This design was run with a modified .lib file in place of the original IHP SG13G2 PDK's. Gate delays, capacitances and power were changed (see the excerpt below), so these are not the results of the original IHP SG13G2. The PDK's .lef, .gds and wire RC files are unchanged.

**src/rtl/xgmii_tx_rate_fifo.sv**
```systemverilog
// XGMII transmit buffer: absorbs MAC words in a small FIFO and emits a continuous
// stream to the PCS, deleting idles under back-pressure and flagging mid-frame underruns.
module xgmii_tx_rate_fifo #(
  parameter int LANES = 8,
  parameter int DEPTH = 16,
  parameter int AFULL = DEPTH - 4
) (
  input  logic                       TX_CLK,
  input  logic                       rst_s_i,
  input  logic [8*LANES-1:0]         TXD,
  input  logic [LANES-1:0]           TXC,
  input  logic                       VALID,
  output logic                       READY,
  input  logic                       rd_en_i,
  output logic [8*LANES-1:0]         XD_O,
  output logic [LANES-1:0]           XC_O,
  output logic [$clog2(DEPTH):0]     level_o,
  output logic                       overflow_o,
  output logic                       underrun_o,
  output logic [15:0]                idle_drop_cnt_o,
  output logic [15:0]                underrun_cnt_o
);

  localparam int DW = 8 * LANES;
  localparam int AW = $clog2(DEPTH);
  localparam int LW = AW + 1;
  localparam logic [LW-1:0] AFULL_L = LW'(AFULL);
  localparam logic [DW-1:0] IDLE_D  = {LANES{8'h07}};
  localparam logic [DW-1:0] ERR_D   = {LANES{8'hFE}};

  typedef enum logic [1:0] {S_IDLE, S_FRAME, S_DRAIN} state_t;

  function automatic logic f_is_idle(input logic [DW-1:0] d, input logic [LANES-1:0] c);
    return (&c) && (d == IDLE_D);
  endfunction

  function automatic logic f_is_start(input logic [DW-1:0] d, input logic [LANES-1:0] c);
    return c[0] && (d[7:0] == 8'hFB);
  endfunction

  function automatic logic f_is_term(input logic [DW-1:0] d, input logic [LANES-1:0] c);
    logic t;
    t = 1'b0;
    for (int i = 0; i < LANES; i++)
      if (c[i] && (d[8*i +: 8] == 8'hFD)) t = 1'b1;
    return t;
  endfunction

  logic [DW+LANES-1:0] mem [DEPTH];
  logic [AW-1:0]       wr_ptr, rd_ptr;
  logic [LW-1:0]       count;
  state_t              state, state_nx;
  logic [DW-1:0]       xd_nx, head_d;
  logic [LANES-1:0]    xc_nx, head_c;
  logic                push, pop, empty, ur_nx, in_idle;

  assign READY   = (count < AFULL_L);
  assign level_o = count;
  assign push    = VALID && READY;
  assign empty   = (count == '0);
  assign in_idle = f_is_idle(TXD, TXC);
  assign {head_c, head_d} = mem[rd_ptr];

  // NOTE: storage has no reset; emptiness is tracked by count, so stale entries are never read.
  always_ff @(posedge TX_CLK) begin
    if (push) mem[wr_ptr] <= {TXC, TXD};
  end

  // NOTE: every signal assigned below gets a default first so no latch is inferred.
  always_comb begin
    state_nx = state;
    xd_nx    = XD_O;
    xc_nx    = XC_O;
    ur_nx    = 1'b0;
    pop      = 1'b0;
    if (rd_en_i) begin
      case (state)
        S_IDLE: begin
          if (empty) begin
            xd_nx = IDLE_D;
            xc_nx = '1;
          end else begin
            pop   = 1'b1;
            xd_nx = head_d;
            xc_nx = head_c;
            if (f_is_start(head_d, head_c) && !f_is_term(head_d, head_c)) state_nx = S_FRAME;
          end
        end
        S_FRAME: begin
          if (empty) begin
            xd_nx    = ERR_D;
            xc_nx    = '1;
            ur_nx    = 1'b1;
            state_nx = S_DRAIN;
          end else begin
            pop   = 1'b1;
            xd_nx = head_d;
            xc_nx = head_c;
            if (f_is_term(head_d, head_c)) state_nx = S_IDLE;
          end
        end
        S_DRAIN: begin
          // Poisoned frame: discard everything up to and including its terminate.
          xd_nx = ERR_D;
          xc_nx = '1;
          if (!empty) begin
            pop = 1'b1;
            if (f_is_term(head_d, head_c)) state_nx = S_IDLE;
          end
        end
        default: state_nx = S_IDLE;
      endcase
    end
  end

  // NOTE: sequential state uses non-blocking assignments so all registers update together.
  always_ff @(posedge TX_CLK) begin
    if (rst_s_i) begin
      state           <= S_IDLE;
      wr_ptr          <= '0;
      rd_ptr          <= '0;
      count           <= '0;
      XD_O            <= IDLE_D;
      XC_O            <= '1;
      overflow_o      <= 1'b0;
      underrun_o      <= 1'b0;
      idle_drop_cnt_o <= '0;
      underrun_cnt_o  <= '0;
    end else begin
      state      <= state_nx;
      XD_O       <= xd_nx;
      XC_O       <= xc_nx;
      underrun_o <= ur_nx;
      overflow_o <= VALID && !READY && !in_idle;
      if (push) wr_ptr <= wr_ptr + AW'(1);
      if (pop)  rd_ptr <= rd_ptr + AW'(1);
      case ({push, pop})
        2'b10:   count <= count + LW'(1);
        2'b01:   count <= count - LW'(1);
        default: count <= count;
      endcase
      if (VALID && !READY && in_idle && (idle_drop_cnt_o != 16'hFFFF))
        idle_drop_cnt_o <= idle_drop_cnt_o + 16'd1;
      if (ur_nx && (underrun_cnt_o != 16'hFFFF))
        underrun_cnt_o <= underrun_cnt_o + 16'd1;
    end
  end

endmodule

```
**config.mk**
```make
export PLATFORM = ihp-sg13g2
export DESIGN_NAME = xgmii_tx_rate_fifo
export DESIGN_NICKNAME = d
export VERILOG_FILES = /design/src/rtl/xgmii_tx_rate_fifo.sv
export SDC_FILE = /design/constraint.sdc
export NUM_CORES = 1
export LEC_CHECK = 0
export CORE_UTILIZATION = 35
export CTS_CLUSTER_DIAMETER = 80
export DETAILED_ROUTE_END_ITERATION = 8
export DONT_BUFFER_PORTS = 1
export LIB_FILES = /design/modified/sg13g2_stdcell_typ_1p20V_25C.lib
export PLACE_DENSITY = 0.59
export SLEW_MARGIN = 15
export SYNTH_ARGS = -nofsm -noshare
export SYNTH_HDL_FRONTEND = slang
export SYNTH_SLANG_ARGS = --single-unit
```
**constraint.sdc**
```tcl
create_clock -name TX_CLK -period 2 [get_ports TX_CLK]
set_input_delay 0.2 -clock TX_CLK [delete_from_list [all_inputs] [get_ports TX_CLK]]
set_output_delay 0.2 -clock TX_CLK [all_outputs]
set_load 0.05 [all_outputs]
```
**ihp-sg13g2_excerpts/config.mk**
```make
# Some lines of ihp-sg13g2/config.mk
# The design's config.mk overrides what is set with ?=.
export DONT_USE_CELLS += \
sg13g2_lgcp_1 \
sg13g2_sighold \
sg13g2_slgcp_1 \
sg13g2_dfrbp_2
export IO_PLACER_V ?= Metal2
export IO_PLACER_H ?= Metal3
export MIN_ROUTING_LAYER    ?= Metal2
export MAX_ROUTING_LAYER    ?= Metal5
```
**ihp-sg13g2_excerpts/tech.lef**
```lef
# Some lines of ihp-sg13g2/lef/sg13g2_tech.lef
LAYER Metal2
  TYPE ROUTING ;
  DIRECTION VERTICAL ;
  PITCH 0.48 ;
  WIDTH 0.20 ;
END Metal2
LAYER Metal3
  TYPE ROUTING ;
  DIRECTION HORIZONTAL ;
  PITCH 0.42 ;
  WIDTH 0.20 ;
END Metal3
LAYER Metal4
  TYPE ROUTING ;
  DIRECTION VERTICAL ;
  PITCH 0.48 ;
  WIDTH 0.20 ;
END Metal4
LAYER Metal5
  TYPE ROUTING ;
  DIRECTION HORIZONTAL ;
  PITCH 0.42 ;
  WIDTH 0.20 ;
END Metal5
# Some lines of ihp-sg13g2/lef/sg13g2_stdcell.lef
SITE CoreSite
  CLASS CORE ;
  SIZE 0.48 BY 3.78 ;
END CoreSite
```
**ihp-sg13g2_excerpts/setRC.tcl**
```tcl
# Some lines of ihp-sg13g2/setRC.tcl
# kohm/um and pF/um, for estimates until the routed wires are extracted.
set_layer_rc -layer Metal2 -resistance 2.53519E-03 -capacitance 1.69121E-04
set_layer_rc -layer Metal3 -resistance 1.54329E-03 -capacitance 1.82832E-04
set_layer_rc -layer Metal4 -resistance 6.31424E-04 -capacitance 1.66454E-04
set_layer_rc -layer Metal5 -resistance 6.84051E-04 -capacitance 8.57431E-05
set_wire_rc -signal -resistance 2.07259E-03 -capacitance 1.73072E-04
set_wire_rc -clock -resistance 2.48603E-03 -capacitance 1.44812E-04
```
**ihp-sg13g2_excerpts/modified/cells.lib**
```liberty
/* modified .lib: these are not the original PDK's values */
/* Excerpt of the modified library that the flow read. It holds, for a selection of cell families,
   the type with the most instances after synthesis (run 1). Some cells of the worst setup path
   after synthesis (run 1) are included. Some of that path's arcs have their delay table, with only
   the index points near the path's slews and loads. Where several tables fit an arc's edges, the
   slowest sets its delay; tables that set no delay on this path are left out. The other tables are
   samples, cut to their first index points. Other cells, attributes and tables are omitted. */
/* /design/modified/sg13g2_stdcell_typ_1p20V_25C.lib (modified) */
library (sg13g2_stdcell_typ_1p20V_25C) {
  delay_model : table_lookup;
  capacitive_load_unit (1,pf);
  leakage_power_unit : "1pW";
  time_unit : "1ns";
  voltage_unit : "1V";
  nom_voltage : 1.2;
  power_lut_template (POWER_7x7ds1) {
    variable_1 : input_transition_time;
    variable_2 : total_output_net_capacitance;
  }
  lu_table_template (TIMING_DELAY_7x7ds1) {
    variable_1 : input_net_transition;
    variable_2 : total_output_net_capacitance;
  }
  power_lut_template (passive_POWER_7x1ds1) {
    variable_1 : input_transition_time;
  }
  cell (sg13g2_a21oi_2) {
    area : 14.5152;
    pin (Y) {
      direction : "output";
      function : "!((A1*A2)+B1)";
      timing () {
        related_pin : "A2";
        timing_sense : negative_unate;
        timing_type : combinational;
        cell_rise (TIMING_DELAY_7x7ds1) {
          index_1 ("0.0186, 0.0966");
          index_2 ("0.0468, 0.078");
          values ( \
            "0.22101, 0.328503", \
            "0.260439, 0.368082" \
          );
        }
      }
    }
    pin (A1) {
      direction : "input";
      capacitance : 0.00406913;
    }
    pin (A2) {
      direction : "input";
      capacitance : 0.0042562;
    }
    pin (B1) {
      direction : "input";
      capacitance : 0.00394808;
    }
  }
  cell (sg13g2_a22oi_1) {
    area : 10.8486;
    cell_leakage_power : 79.153;
    pin (Y) {
      direction : "output";
      function : "!((A1*A2)+(B1*B2))";
      internal_power () {
        related_pin : "B2";
        rise_power (POWER_7x7ds1) {
          index_1 ("0.0186, 0.0966");
          index_2 ("0.001, 0.0234");
          values ( \
            "0.00230992, 0.00252804", \
            "0.00207353, 0.00232619" \
          );
        }
      }
    }
    pin (A1) {
      direction : "input";
      capacitance : 0.00217253;
    }
    pin (A2) {
      direction : "input";
      capacitance : 0.00216698;
    }
    pin (B1) {
      direction : "input";
      capacitance : 0.00212651;
    }
    pin (B2) {
      direction : "input";
      capacitance : 0.00211077;
    }
  }
  cell (sg13g2_and2_1) {
    area : 9.072;
    cell_leakage_power : 75.6855;
    pin (X) {
      direction : "output";
      function : "(A*B)";
      timing () {
        related_pin : "B";
        timing_sense : positive_unate;
        timing_type : combinational;
        cell_rise (TIMING_DELAY_7x7ds1) {
          index_1 ("0.174, 0.3294");
          index_2 ("0.001, 0.0234");
          values ( \
            "0.092145, 0.145267", \
            "0.114948, 0.169964" \
          );
        }
      }
    }
    pin (A) {
      direction : "input";
      capacitance : 0.00221203;
    }
    pin (B) {
      direction : "input";
      capacitance : 0.00220642;
    }
  }
  cell (sg13g2_buf_1) {
    area : 7.2576;
    cell_leakage_power : 99.2853;
    pin (X) {
      direction : "output";
      function : "A";
    }
    pin (A) {
      direction : "input";
      capacitance : 0.00172018;
    }
  }
  cell (sg13g2_buf_2) {
    area : 9.072;
    pin (X) {
      direction : "output";
      function : "A";
      timing () {
        related_pin : "A";
        timing_sense : positive_unate;
        timing_type : combinational;
        cell_rise (TIMING_DELAY_7x7ds1) {
          index_1 ("0.0186, 0.0966, 0.174");
          index_2 ("0.001, 0.0468");
          values ( \
            "0.0762529, 0.171635", \
            "0.127171, 0.224023", \
            "0.160117, 0.258983" \
          );
        }
      }
    }
    pin (A) {
      direction : "input";
      capacitance : 0.00199064;
    }
  }
  cell (sg13g2_dfrbpq_1) {
    area : 48.9888;
    cell_leakage_power : 423.728;
    pin (Q) {
      direction : "output";
      function : "IQ";
      timing () {
        related_pin : "CLK";
        timing_sense : non_unate;
        timing_type : rising_edge;
        cell_fall (TIMING_DELAY_7x7ds1) {
          index_1 ("0.0186, 0.0966, 0.174");
          index_2 ("0.039, 0.0648");
          values ( \
            "0.255918, 0.315902", \
            "0.295683, 0.355636", \
            "0.32216, 0.382094" \
          );
        }
      }
    }
    pin (CLK) {
      direction : "input";
      capacitance : 0.00210496;
      internal_power () {
        rise_power (passive_POWER_7x1ds1) {
          index_1 ("0.0186, 0.0966");
          values ( \
            "0.00806416, 0.00778216" \
          );
        }
      }
    }
    pin (D) {
      direction : "input";
      capacitance : 0.00107891;
    }
    pin (RESET_B) {
      direction : "input";
      capacitance : 0.00386586;
    }
    ff (IQ,IQN) {
      clear : "RESET_B'";
      clocked_on : "CLK";
      next_state : "D";
    }
  }
  cell (sg13g2_inv_1) {
    area : 5.4432;
    cell_leakage_power : 27.0914;
    pin (Y) {
      direction : "output";
      function : "!(A)";
      timing () {
        related_pin : "A";
        timing_sense : negative_unate;
        timing_type : combinational;
        cell_rise (TIMING_DELAY_7x7ds1) {
          index_1 ("0.0186, 0.0966, 0.174");
          index_2 ("0.001, 0.0234, 0.039");
          values ( \
            "0.0187139, 0.0772562, 0.116605", \
            "0.0362484, 0.115915, 0.156831", \
            "0.045008, 0.146537, 0.192226" \
          );
        }
      }
    }
    pin (A) {
      direction : "input";
      capacitance : 0.0029248;
    }
  }
  cell (sg13g2_mux2_1) {
    area : 18.144;
    cell_leakage_power : 110.853;
    pin (X) {
      direction : "output";
      function : "(!S*A0)+(S*A1)";
      timing () {
        related_pin : "S";
        timing_sense : negative_unate;
        timing_type : combinational;
        when : "(A0 * !A1)";
        cell_fall (TIMING_DELAY_7x7ds1) {
          index_1 ("0.0186, 0.0966");
          index_2 ("0.001, 0.0234");
          values ( \
            "0.170487, 0.251761", \
            "0.21155, 0.292736" \
          );
        }
      }
      internal_power () {
        related_pin : "S";
        rise_power (POWER_7x7ds1) {
          index_1 ("0.0186, 0.0966");
          index_2 ("0.001, 0.0234, 0.039");
          values ( \
            "0.00989368, 0.0103085, 0.0103385", \
            "0.00979412, 0.0101879, 0.0102516" \
          );
        }
      }
    }
    pin (A0) {
      direction : "input";
      capacitance : 0.002002;
    }
    pin (A1) {
      direction : "input";
      capacitance : 0.00207692;
    }
    pin (S) {
      direction : "input";
      capacitance : 0.00363622;
    }
  }
  cell (sg13g2_nand2_1) {
    area : 7.2576;
    cell_leakage_power : 63.3716;
    pin (Y) {
      direction : "output";
      function : "!(A*B)";
      timing () {
        related_pin : "B";
        timing_sense : negative_unate;
        timing_type : combinational;
        cell_fall (TIMING_DELAY_7x7ds1) {
          index_1 ("0.0186, 0.0966, 0.174");
          index_2 ("0.001, 0.0234");
          values ( \
            "0.044878, 0.164064", \
            "0.0764088, 0.211277", \
            "0.0946831, 0.25134" \
          );
        }
      }
    }
    pin (A) {
      direction : "input";
      capacitance : 0.0024819;
    }
    pin (B) {
      direction : "input";
      capacitance : 0.00256118;
    }
  }
  cell (sg13g2_nor2_1) {
    area : 7.2576;
    cell_leakage_power : 63.0219;
    pin (Y) {
      direction : "output";
      function : "!(A+B)";
    }
    pin (A) {
      direction : "input";
      capacitance : 0.00243254;
    }
    pin (B) {
      direction : "input";
      capacitance : 0.00233525;
    }
  }
  cell (sg13g2_nor3_1) {
    area : 9.072;
    pin (Y) {
      direction : "output";
      function : "!(A+B+C)";
      timing () {
        related_pin : "B";
        timing_sense : negative_unate;
        timing_type : combinational;
        cell_rise (TIMING_DELAY_7x7ds1) {
          index_1 ("0.0186, 0.0966");
          index_2 ("0.001, 0.0234");
          values ( \
            "0.0620561, 0.235044", \
            "0.0839401, 0.260038" \
          );
        }
      }
    }
    pin (A) {
      direction : "input";
      capacitance : 0.00240878;
    }
    pin (B) {
      direction : "input";
      capacitance : 0.00241781;
    }
    pin (C) {
      direction : "input";
      capacitance : 0.00231901;
    }
  }
  cell (sg13g2_o21ai_1) {
    area : 9.072;
    cell_leakage_power : 65.8528;
    pin (Y) {
      direction : "output";
      function : "!((A1+A2)*B1)";
      timing () {
        related_pin : "A1";
        timing_sense : negative_unate;
        timing_type : combinational;
        cell_rise (TIMING_DELAY_7x7ds1) {
          index_1 ("0.0186, 0.0966");
          index_2 ("0.001, 0.0234");
          values ( \
            "0.0828835, 0.277297", \
            "0.118232, 0.31748" \
          );
        }
      }
    }
    pin (A1) {
      direction : "input";
      capacitance : 0.0034727;
    }
    pin (A2) {
      direction : "input";
      capacitance : 0.00344082;
    }
    pin (B1) {
      direction : "input";
      capacitance : 0.00330592;
    }
  }
  cell (sg13g2_or3_1) {
    area : 12.7008;
    cell_leakage_power : 89.0038;
    pin (X) {
      direction : "output";
      function : "(A+B+C)";
      timing () {
        related_pin : "A";
        timing_sense : positive_unate;
        timing_type : combinational;
        cell_rise (TIMING_DELAY_7x7ds1) {
          index_1 ("0.0186, 0.0966");
          index_2 ("0.001, 0.0234");
          values ( \
            "0.0845689, 0.173178", \
            "0.138129, 0.227255" \
          );
        }
      }
    }
    pin (A) {
      direction : "input";
      capacitance : 0.00264611;
    }
    pin (B) {
      direction : "input";
      capacitance : 0.00257818;
    }
    pin (C) {
      direction : "input";
      capacitance : 0.00245114;
    }
  }
  cell (sg13g2_tiehi) {
    area : 7.2576;
    cell_leakage_power : 35.4203;
    pin (L_HI) {
      direction : "output";
      function : "1";
    }
  }
  cell (sg13g2_xnor2_1) {
    area : 14.5152;
    cell_leakage_power : 169.447;
    pin (Y) {
      direction : "output";
      function : "!(A^B)";
      timing () {
        related_pin : "A";
        timing_sense : non_unate;
        timing_type : combinational;
        cell_rise (TIMING_DELAY_7x7ds1) {
          index_1 ("0.0186, 0.0966");
          index_2 ("0.001, 0.0234");
          values ( \
            "0.0478686, 0.164045", \
            "0.0721053, 0.192353" \
          );
        }
      }
    }
    pin (A) {
      direction : "input";
      capacitance : 0.00556557;
    }
    pin (B) {
      direction : "input";
      capacitance : 0.00503743;
    }
  }
}
```
(results with the modified .lib)
# == Use of the excerpt's cells after synthesis (run 1) ==
# synth_cell_usage
lib_cell,n,area_um2
dfrbpq_1,1277,62558.7
mux2_1,1168,21192.2
buf_1,178,1291.9
nor2_1,138,1001.5
a22oi_1,121,1312.7
buf_2,121,1097.7
nand2_1,77,558.8
o21ai_1,66,598.8
and2_1,27,244.9
xnor2_1,20,290.3
nor3_1,20,181.4
inv_1,17,92.5
or3_1,3,38.1
a21oi_2,2,29.0
tiehi,1,7.3
other types (21),680,16893.9
total,3916,107389.8

# == Cell delays on the worst setup path before layout (run 1) ==
# Ideal clock, no wire load.
# synth_launch
kind,reg-to-reg
launch_clock_arrival_ns,0.0000
# synth_path_arcs
lib_cell,pins,edges,input_slew_ns,fanout,output_load_pF,cell_delay_ns,t_out_ns
dfrbpq_1,CLK->Q,rise->fall,0.0000,2,0.0517,0.2760,0.2760
buf_1,A->X,fall->fall,0.1711,3,0.0141,0.1884,0.4644
a21oi_2,A2->Y,fall->rise,0.0764,4,0.0569,0.2849,0.7493
and2_1,B->X,rise->rise,0.3069,1,0.0029,0.1164,0.8657
buf_4,A->X,rise->rise,0.0255,8,0.0256,0.1288,0.9945
nand2_1,B->Y,rise->fall,0.0582,1,0.0027,0.0705,1.0650
buf_4,A->X,fall->fall,0.0576,5,0.0145,0.1232,1.1882
nor3_1,B->Y,fall->rise,0.0374,1,0.0020,0.0753,1.2634
buf_2,A->X,rise->rise,0.0665,3,0.0070,0.1201,1.3835
buf_4,A->X,rise->rise,0.0388,8,0.0257,0.1386,1.5221
buf_4,A->X,rise->rise,0.0588,10,0.0367,0.1656,1.6877
mux2_1,S->X,rise->fall,0.0737,1,0.0011,0.1998,1.8876
# synth_capture
arrival_time_ns,1.8876
t_required_ns,1.8692
slack_ns,-0.0184

(results with the modified .lib)
==> results of run 1 <==
## logic make-up after synthesis
kind of cell | synth area share
flops | 0.5825
other cells | 0.00006758
xor+xnor | 0.005271
mux | 0.3041
compound gates | 0.02510
buf+inv | 0.05207
simple gates | 0.03082
## registers in the layout (all words and copies together), names as in the netlist, named ones only
name	cells
rd_ptr	4
state	2
idle_drop_cnt_o	16
underrun_o	1
XD_O	64
level_o	5
overflow_o	1
wr_ptr	4
XC_O	8
underrun_cnt_o	16
mem	1152
## power groups by stage
stage / registers, uW / logic [uW] / clock network, uW
3_5_place_dp: 30200 / 10500 / 0
2_1_floorplan: 29600 / 7310 / 0
3_3_place_gp: 30100 / 10400 / 0
5_1_grt: 30100 / 13200 / 23600
6_report: 29900 / 12300 / 22600
4_1_cts: 29900 / 11400 / 22700
## synth_stat cells, types with 7 or more instances
cell and count:
buf_2 121, dfrbpq_1 1277, o21ai_1 66, mux2_1 1168, and2_1 27, nand2b_1 19, xnor2_1 20, buf_8 40
a221oi_1 7, nand4_1 19, a21oi_1 37, nor3_1 20, nor2_1 138, a22oi_1 121, mux4_1 301, xor2_1 19
nand3_1 25, nand2_1 77, nor4_1 18, buf_16 10, nor2b_1 19, a21o_1 25, buf_1 178, and3_1 7
inv_1 17, buf_4 118
## metrics by stage
stage | setup TNS [ps] | utilization | worst slack (ps)
after global routing | -6116 | 0.4465 | -1103
after global placement | -36660 | 0.3926 | -1392
after CTS | -7748 | 0.4359 | -943.4
final | -2682 | 0.4466 | -932.6
after detailed placement | -51220 | 0.3926 | -1401
after floorplan | 0 | - | 0.6486
## what timing repair did
| action | CTS | global route |
|---|---|---|
| setup buffers | 15 | 52 |
| endpoints found under the setup margin | 490 | 571 |
| pin swaps | 21 | 44 |
| resized for setup | 268 | 217 |
| hold buffers | 104 | 4 |
| endpoints found under the hold margin | 1248 | 65 |
## how the worst max path moves through the flow
stage | end | startpoint | depth (start not counted) | slack [ps]
after floorplan | mem[7][22]$_DFFE_PP_ | level_o[3]$_SDFFE_PP0P_ | 11 | 0.6
after global placement | state[1]$_SDFFE_PP0P_ | flip-flop | 13 | -1390
after detailed placement | state[0]$_SDFFE_PP0P_ | flip-flop | 13 | -1400
after CTS | state[0]$_SDFFE_PP0P_ | flip-flop | 13 | -940
after global routing | state[0]$_SDFFE_PP0P_ | flip-flop | 13 | -1100
final | state[0]$_SDFFE_PP0P_ | flip-flop | 15 | -930
## cell type report
| type | count | area share |
|---|---|---|
| diodes | 18 | 0.0007183 |
| clock buffers | 222 | 0.07270 |
| clock inverters | 1 | 0.00007981 |
| inverters | 17 | 0.0006784 |
| multi-input cells | 2154 | 0.2892 |
| flip-flops and latches | 1277 | 0.4587 |
| tie cells | 1277 | 0.06794 |
| repair buffers | 1445 | 0.1100 |
## metal layers
layer | global-route usage | wire, um | vias to the layer above
Metal5 | 0 | 325 | -
Metal4 | 0.0001537 | 4839 | 45
Metal3 | 0.1517 | 116500 | 546
Metal2 | 0.2100 | 130600 | 17790
Metal1 | - | - | 19380
==> results.tsv, run 1 <==
stage	metric	value	unit
power	power.density	474.9	nW/um2
critical_path	crit_family	buffers and inverters	
final_layout	multi_input_area	39450	um2
die	dieArea	346800	um2
die	core	305400	um2
synthesis	synth.avg_cell_area	27.42	um2
die	tapCellCount	0	
sta	maxSlewViolCount	0	
sta	layout_setup_ws	-932.6	ps
power	power_switching	13360	uW
die	die_w	588.9	um
synthesis	yosysTopAreaCell	dfrbpq_1	
hold_path	hold_path.class	in2reg	
die	io_pins	188	
final_layout	final_common_cell	tiehi	
sta	period_minus_slack	2933	ps
final_layout	seqCellArea	62570	um2
sta	hold_violations	20	
die	die_h	588.9	um
synthesis	ys_seq_area_frac	0.5825	
die	start_util	0.3516	
hold_path	hold_end	XC_O[0]$_SDFFE_PP1P_	
clock_network	clk_latency	600	ps
power	combinationalPowerShare	0.189	
critical_path	max_stage_delay	380	ps
synthesis	syn_area	107400	um2
sta	skew	37.51	ps
power	ir_drop	18.89	mV
critical_path	cp_common_cell	buf_2	
sta	fin_hold_ws	-107.5	ps
clock_network	cts_buffers	212	
placed_design	portBuffers	0	
detailed_routing	drc	0	
global_route	grt_overflow	0	
synthesis	synthTopCellsByArea	dfrbpq_1, mux2_1, mux4_1	
critical_path	crit_fanout	6	
clock_network	cts.sink_count	1277	
outcome	violations	hold timing, fanout limit, setup timing	
power	p_int	51410	uW
power	p_clk_frac	0.349	
detailed_routing	wl_per_cell	39.35	um
critical_path	crit_path_top_delay_cell	a221oi_1	
clock_network	cts_tree	built	
final_layout	drive_gt1_frac	0.1109	
sta	relSlewSlack	0.7274	
global_route	grt_usage	0.08936	
placed_design	dp.cells	5857	
power	p_total	64780	uW
sta	final.period_utilization	1.466	
synthesis	synth_ff_type	dfrbpq_1	
sta	worst_slew_pin_slew	683.5	ps
sta	setup_viol	15	
sta	rsz0062_at_grt	true	
critical_path	worstReg2RegEnd	state[0]$_SDFFE_PP0P_	
critical_path	worst_setup_path_end_kind	flip-flop	
synthesis	synth.distinct_cells	36	
power	power.share.switching	0.2063	
critical_path	start_kind	flip-flop	
synthesis	netlist.area_leader.share	0.5825	
clock_network	clockBufferDepth	4	
final_layout	final_cells	6411	
synthesis	ys_ff_latch	1277	
placed_design	dpl-instance-area	119900	um2
global_route	grt_first_pass_wirelength	345.4	mm
placed_design	dp_hpwl	179.0	mm
detailed_routing	ant_nets	0	
placed_design	place_congestion	0.4583	
synthesis	yosysWarnings	1	
sta	drv_fanout	4	
outcome	status	finished with violations	
power	leakagePower	7.309	uW
final_layout	final_area	136400	um2
critical_path	ff2ff_setup_slack	-930	ps
detailed_routing	route.vias.total	37760	
hold_path	hold-path-cell-count	2	
detailed_routing	via_per_inst	5.891	
sta	fmax	341.0	MHz
final_layout	area_growth	27.02	%
power	pwr-share-seq	0.462	
final_layout	final_nets	6460	
final_layout	nFillCells	17110	
critical_path	critical_path_arrival	3370	ps
clock_network	clk_pin_slew	30	ps
critical_path	reg2reg_depth	15	
hold_path	min-delay-start	rst_s_i	
global_route	grt_antenna_before_repair	21	
detailed_routing	first_pass_iters	5	
critical_path	cp_num_buf_inv	6	
critical_path	critPathKind	reg2reg	
global_route	grt_max_degree	92	
die	rows	146	
detailed_routing	routed_wl	252.3	mm
global_route	grt_pass1_vias	39760	
clock_network	h-tree-depth	5	
critical_path	path_cells	buf_16, buf_2, buf_4, mux4_1, a22oi_1, nand2_2, buf_2, nand2_1, nor4_1, buf_2, a221oi_1, nand4_1, buf_2, a21o_1, a21oi_2	
clock_network	clockRootBuffer	buf_16	
critical_path	worst_ep_required_time	2440	ps
final_layout	final_cell_mix	tiehi, dfrbpq_1, mux2_1	
run	cap_violations	0	
detailed_routing	drt_iter0_markers	1671	
synthesis	postSynthCellCount	3916	
Power figures use the tool's default switching activity.
==> run 2, diff against run 1 <==
- RECOVER_POWER: default -> 100
(results with the modified .lib)
==> results.tsv, run 2 (same netlist as run 1, synthesis figures left out) <==
stage	metric	value	unit	change
die	dieArea	346800	um2	unchanged
global_route	grt_first_pass_wirelength	345.4	mm	unchanged
detailed_routing	drc	0		unchanged
final_layout	largest_reg_flops	1152		unchanged
sta	drv_fanout	4		unchanged
final_layout	final_area	136100	um2	-0.21%
sta	rsz0062_at_grt	true		
global_route	grt_antenna_before_repair	21		unchanged
global_route	grt_pass1_vias	39760		unchanged
critical_path	worst_ep_required_time	2440	ps	about the same
detailed_routing	routed_wl	252.3	mm	about the same
final_layout	final_nets	6460		unchanged
power	power.density	475.8	nW/um2	+0.19%
sta	worst_slew_pin_slew	695.9	ps	+12.35 ps
sta	maxSlewViolCount	0		unchanged
final_layout	final_common_cell	tiehi		
outcome	status	finished with violations		
sta	setup_viol	751		+736
placed_design	place_congestion	0.4583		unchanged
detailed_routing	first_pass_iters	5		unchanged
die	tapCellCount	0		unchanged
global_route	grt_max_degree	92		unchanged
final_layout	drive_gt1_frac	0.1046		-0.006257
die	start_util	0.3516		unchanged
detailed_routing	drt_iter0_markers	1704		+2.0%
placed_design	portBuffers	0		unchanged
detailed_routing	wl_per_cell	39.33	um	about the same
outcome	violations	hold timing, fanout limit, setup timing		
hold_path	hold_path.class	in2reg		
power	ir_drop	18.91	mV	+0.13%
power	p_total	64770	uW	about the same
power	leakagePower	7.311	uW	about the same
clock_network	cts_buffers	212		unchanged
global_route	grt_overflow	0		unchanged
clock_network	clockRootBuffer	buf_16		
die	core	305400	um2	unchanged
sta	relSlewSlack	0.7225		-0.004924
die	io_pins	188		unchanged
global_route	grt_usage	0.08936		unchanged
hold_path	min-delay-start	rst_s_i		
sta	skew	39.57	ps	+2.064 ps
clock_network	clk_pin_slew	30	ps	about the same
sta	fmax	334.9	MHz	-1.8%
sta	hold_violations	20		unchanged
sta	fin_hold_ws	-111.4	ps	-3.934 ps
clock_network	clk_latency	600	ps	about the same
placed_design	dp_hpwl	179.0	mm	unchanged
final_layout	top_register	mem		
final_layout	largest_registers	mem x1152, XD_O x64		
final_layout	nFillCells	17140		+0.18%
critical_path	crit_fanout	6		unchanged
final_layout	final_cell_mix	tiehi, dfrbpq_1, mux2_1		
critical_path	critPathKind	reg2reg		
die	die_w	588.9	um	unchanged
clock_network	cts.sink_count	1277		unchanged
placed_design	dpl-instance-area	119900	um2	unchanged
sta	period_minus_slack	2986	ps	+52.98 ps
clock_network	h-tree-depth	5		unchanged
detailed_routing	via_per_inst	5.878		-0.21%
run	cap_violations	0		unchanged
critical_path	critical_path_arrival	3430	ps	+60 ps
clock_network	cts_tree	built		
placed_design	pre_cts_ws	-1401	ps	unchanged
final_layout	area_growth	26.75	%	
sta	layout_setup_ws	-985.6	ps	-52.98 ps
detailed_routing	route.vias.total	37700		-0.16%
detailed_routing	ant_nets	0		unchanged
clock_network	clockBufferDepth	4		unchanged
die	rows	146		unchanged
sta	final.period_utilization	1.493		+0.02649
critical_path	start_kind	flip-flop		
critical_path	worst_setup_path_end_kind	flip-flop		
die	die_h	588.9	um	unchanged
==> run 2: cell count changes in the layout (fill, tap and decap cells not counted), sizes merged <==
cell       previous run  this run
antennanp            18        21
==> run 2: layout make-up <==
cell class,count,area [um2],area share
flip-flops and latches,1277,62570,0.4596
multi-input cells,2154,39340,0.2890
repair buffers,1445,14810,0.1088
clock buffers,222,9918,0.07286
tie cells,1277,9268,0.06809
diodes,21,114.3,0.0008397
inverters,17,92.53,0.0006798
clock inverters,1,10.89,0.00007998
==> run 2: per-layer routing <==
metal | GRT usage | wire [um] | vias up
Metal1 | - | - | 19390
Metal2 | 0.2100 | 131600 | 17770
Metal3 | 0.1517 | 116400 | 511
Metal4 | 0.0001537 | 3877 | 40
Metal5 | 0 | 307 | -
==> run 2: power by group <==
part	internal, uW	switching, uW
clock	15800	6780
combinational	7270	4990
sequential	28300	1610
==> run 2: path summary, 6_finish.rpt <==
| check | to | slack (ps) | cells past startpoint |
|---|---|---|---|
| worst max-delay path | state[0]$_SDFFE_PP0P_ | -990 | 15 |
| worst min register to register | mem[4][0]$_DFFE_PP_ | 320 | 2 |
| worst max register to register | state[0]$_SDFFE_PP0P_ | -990 | 15 |
| worst min-delay path | XC_O[0]$_SDFFE_PP1P_ | -110 | 2 |
==> run 2: stage by stage <==
stage	hold WS [ps]	TNS, ps	util	instances
5_1_grt	-112.3	-204900	0.4455	6407
4_1_cts	-430.9	-7748	0.4359	6198
3_3_place_gp	289.2	-36660	0.3926	5857
6_report	-111.4	-80770	0.4457	6414
3_5_place_dp	289.2	-51220	0.3926	5857
2_1_floorplan	287.9	0	-	5192
==> run 2: timing repair <==
| item | in CTS | in global routing |
|---|---|---|
| hold buffers | 104 | 4 |
| pin swaps | 21 | 44 |
| setup buffers | 15 | 52 |
| hold endpoints to repair | 1248 | 65 |
| resized for setup | 268 | 217 |
| setup endpoints to repair | 490 | 571 |
| cloned | 0 | 0 |
==> run 2: worst max-delay path: stages (launching register included) <==
cell and delay [ps]:
dfrbpq_2 230, buf_16 150, buf_2 130, buf_4 170, mux4_1 300, a22oi_1 130
nand2_2 120, buf_1 180, nand2_1 70, nor4_1 40, buf_2 140, a221oi_1 380
nand4_1 370, buf_2 230, a21o_1 150, a21oi_2 60
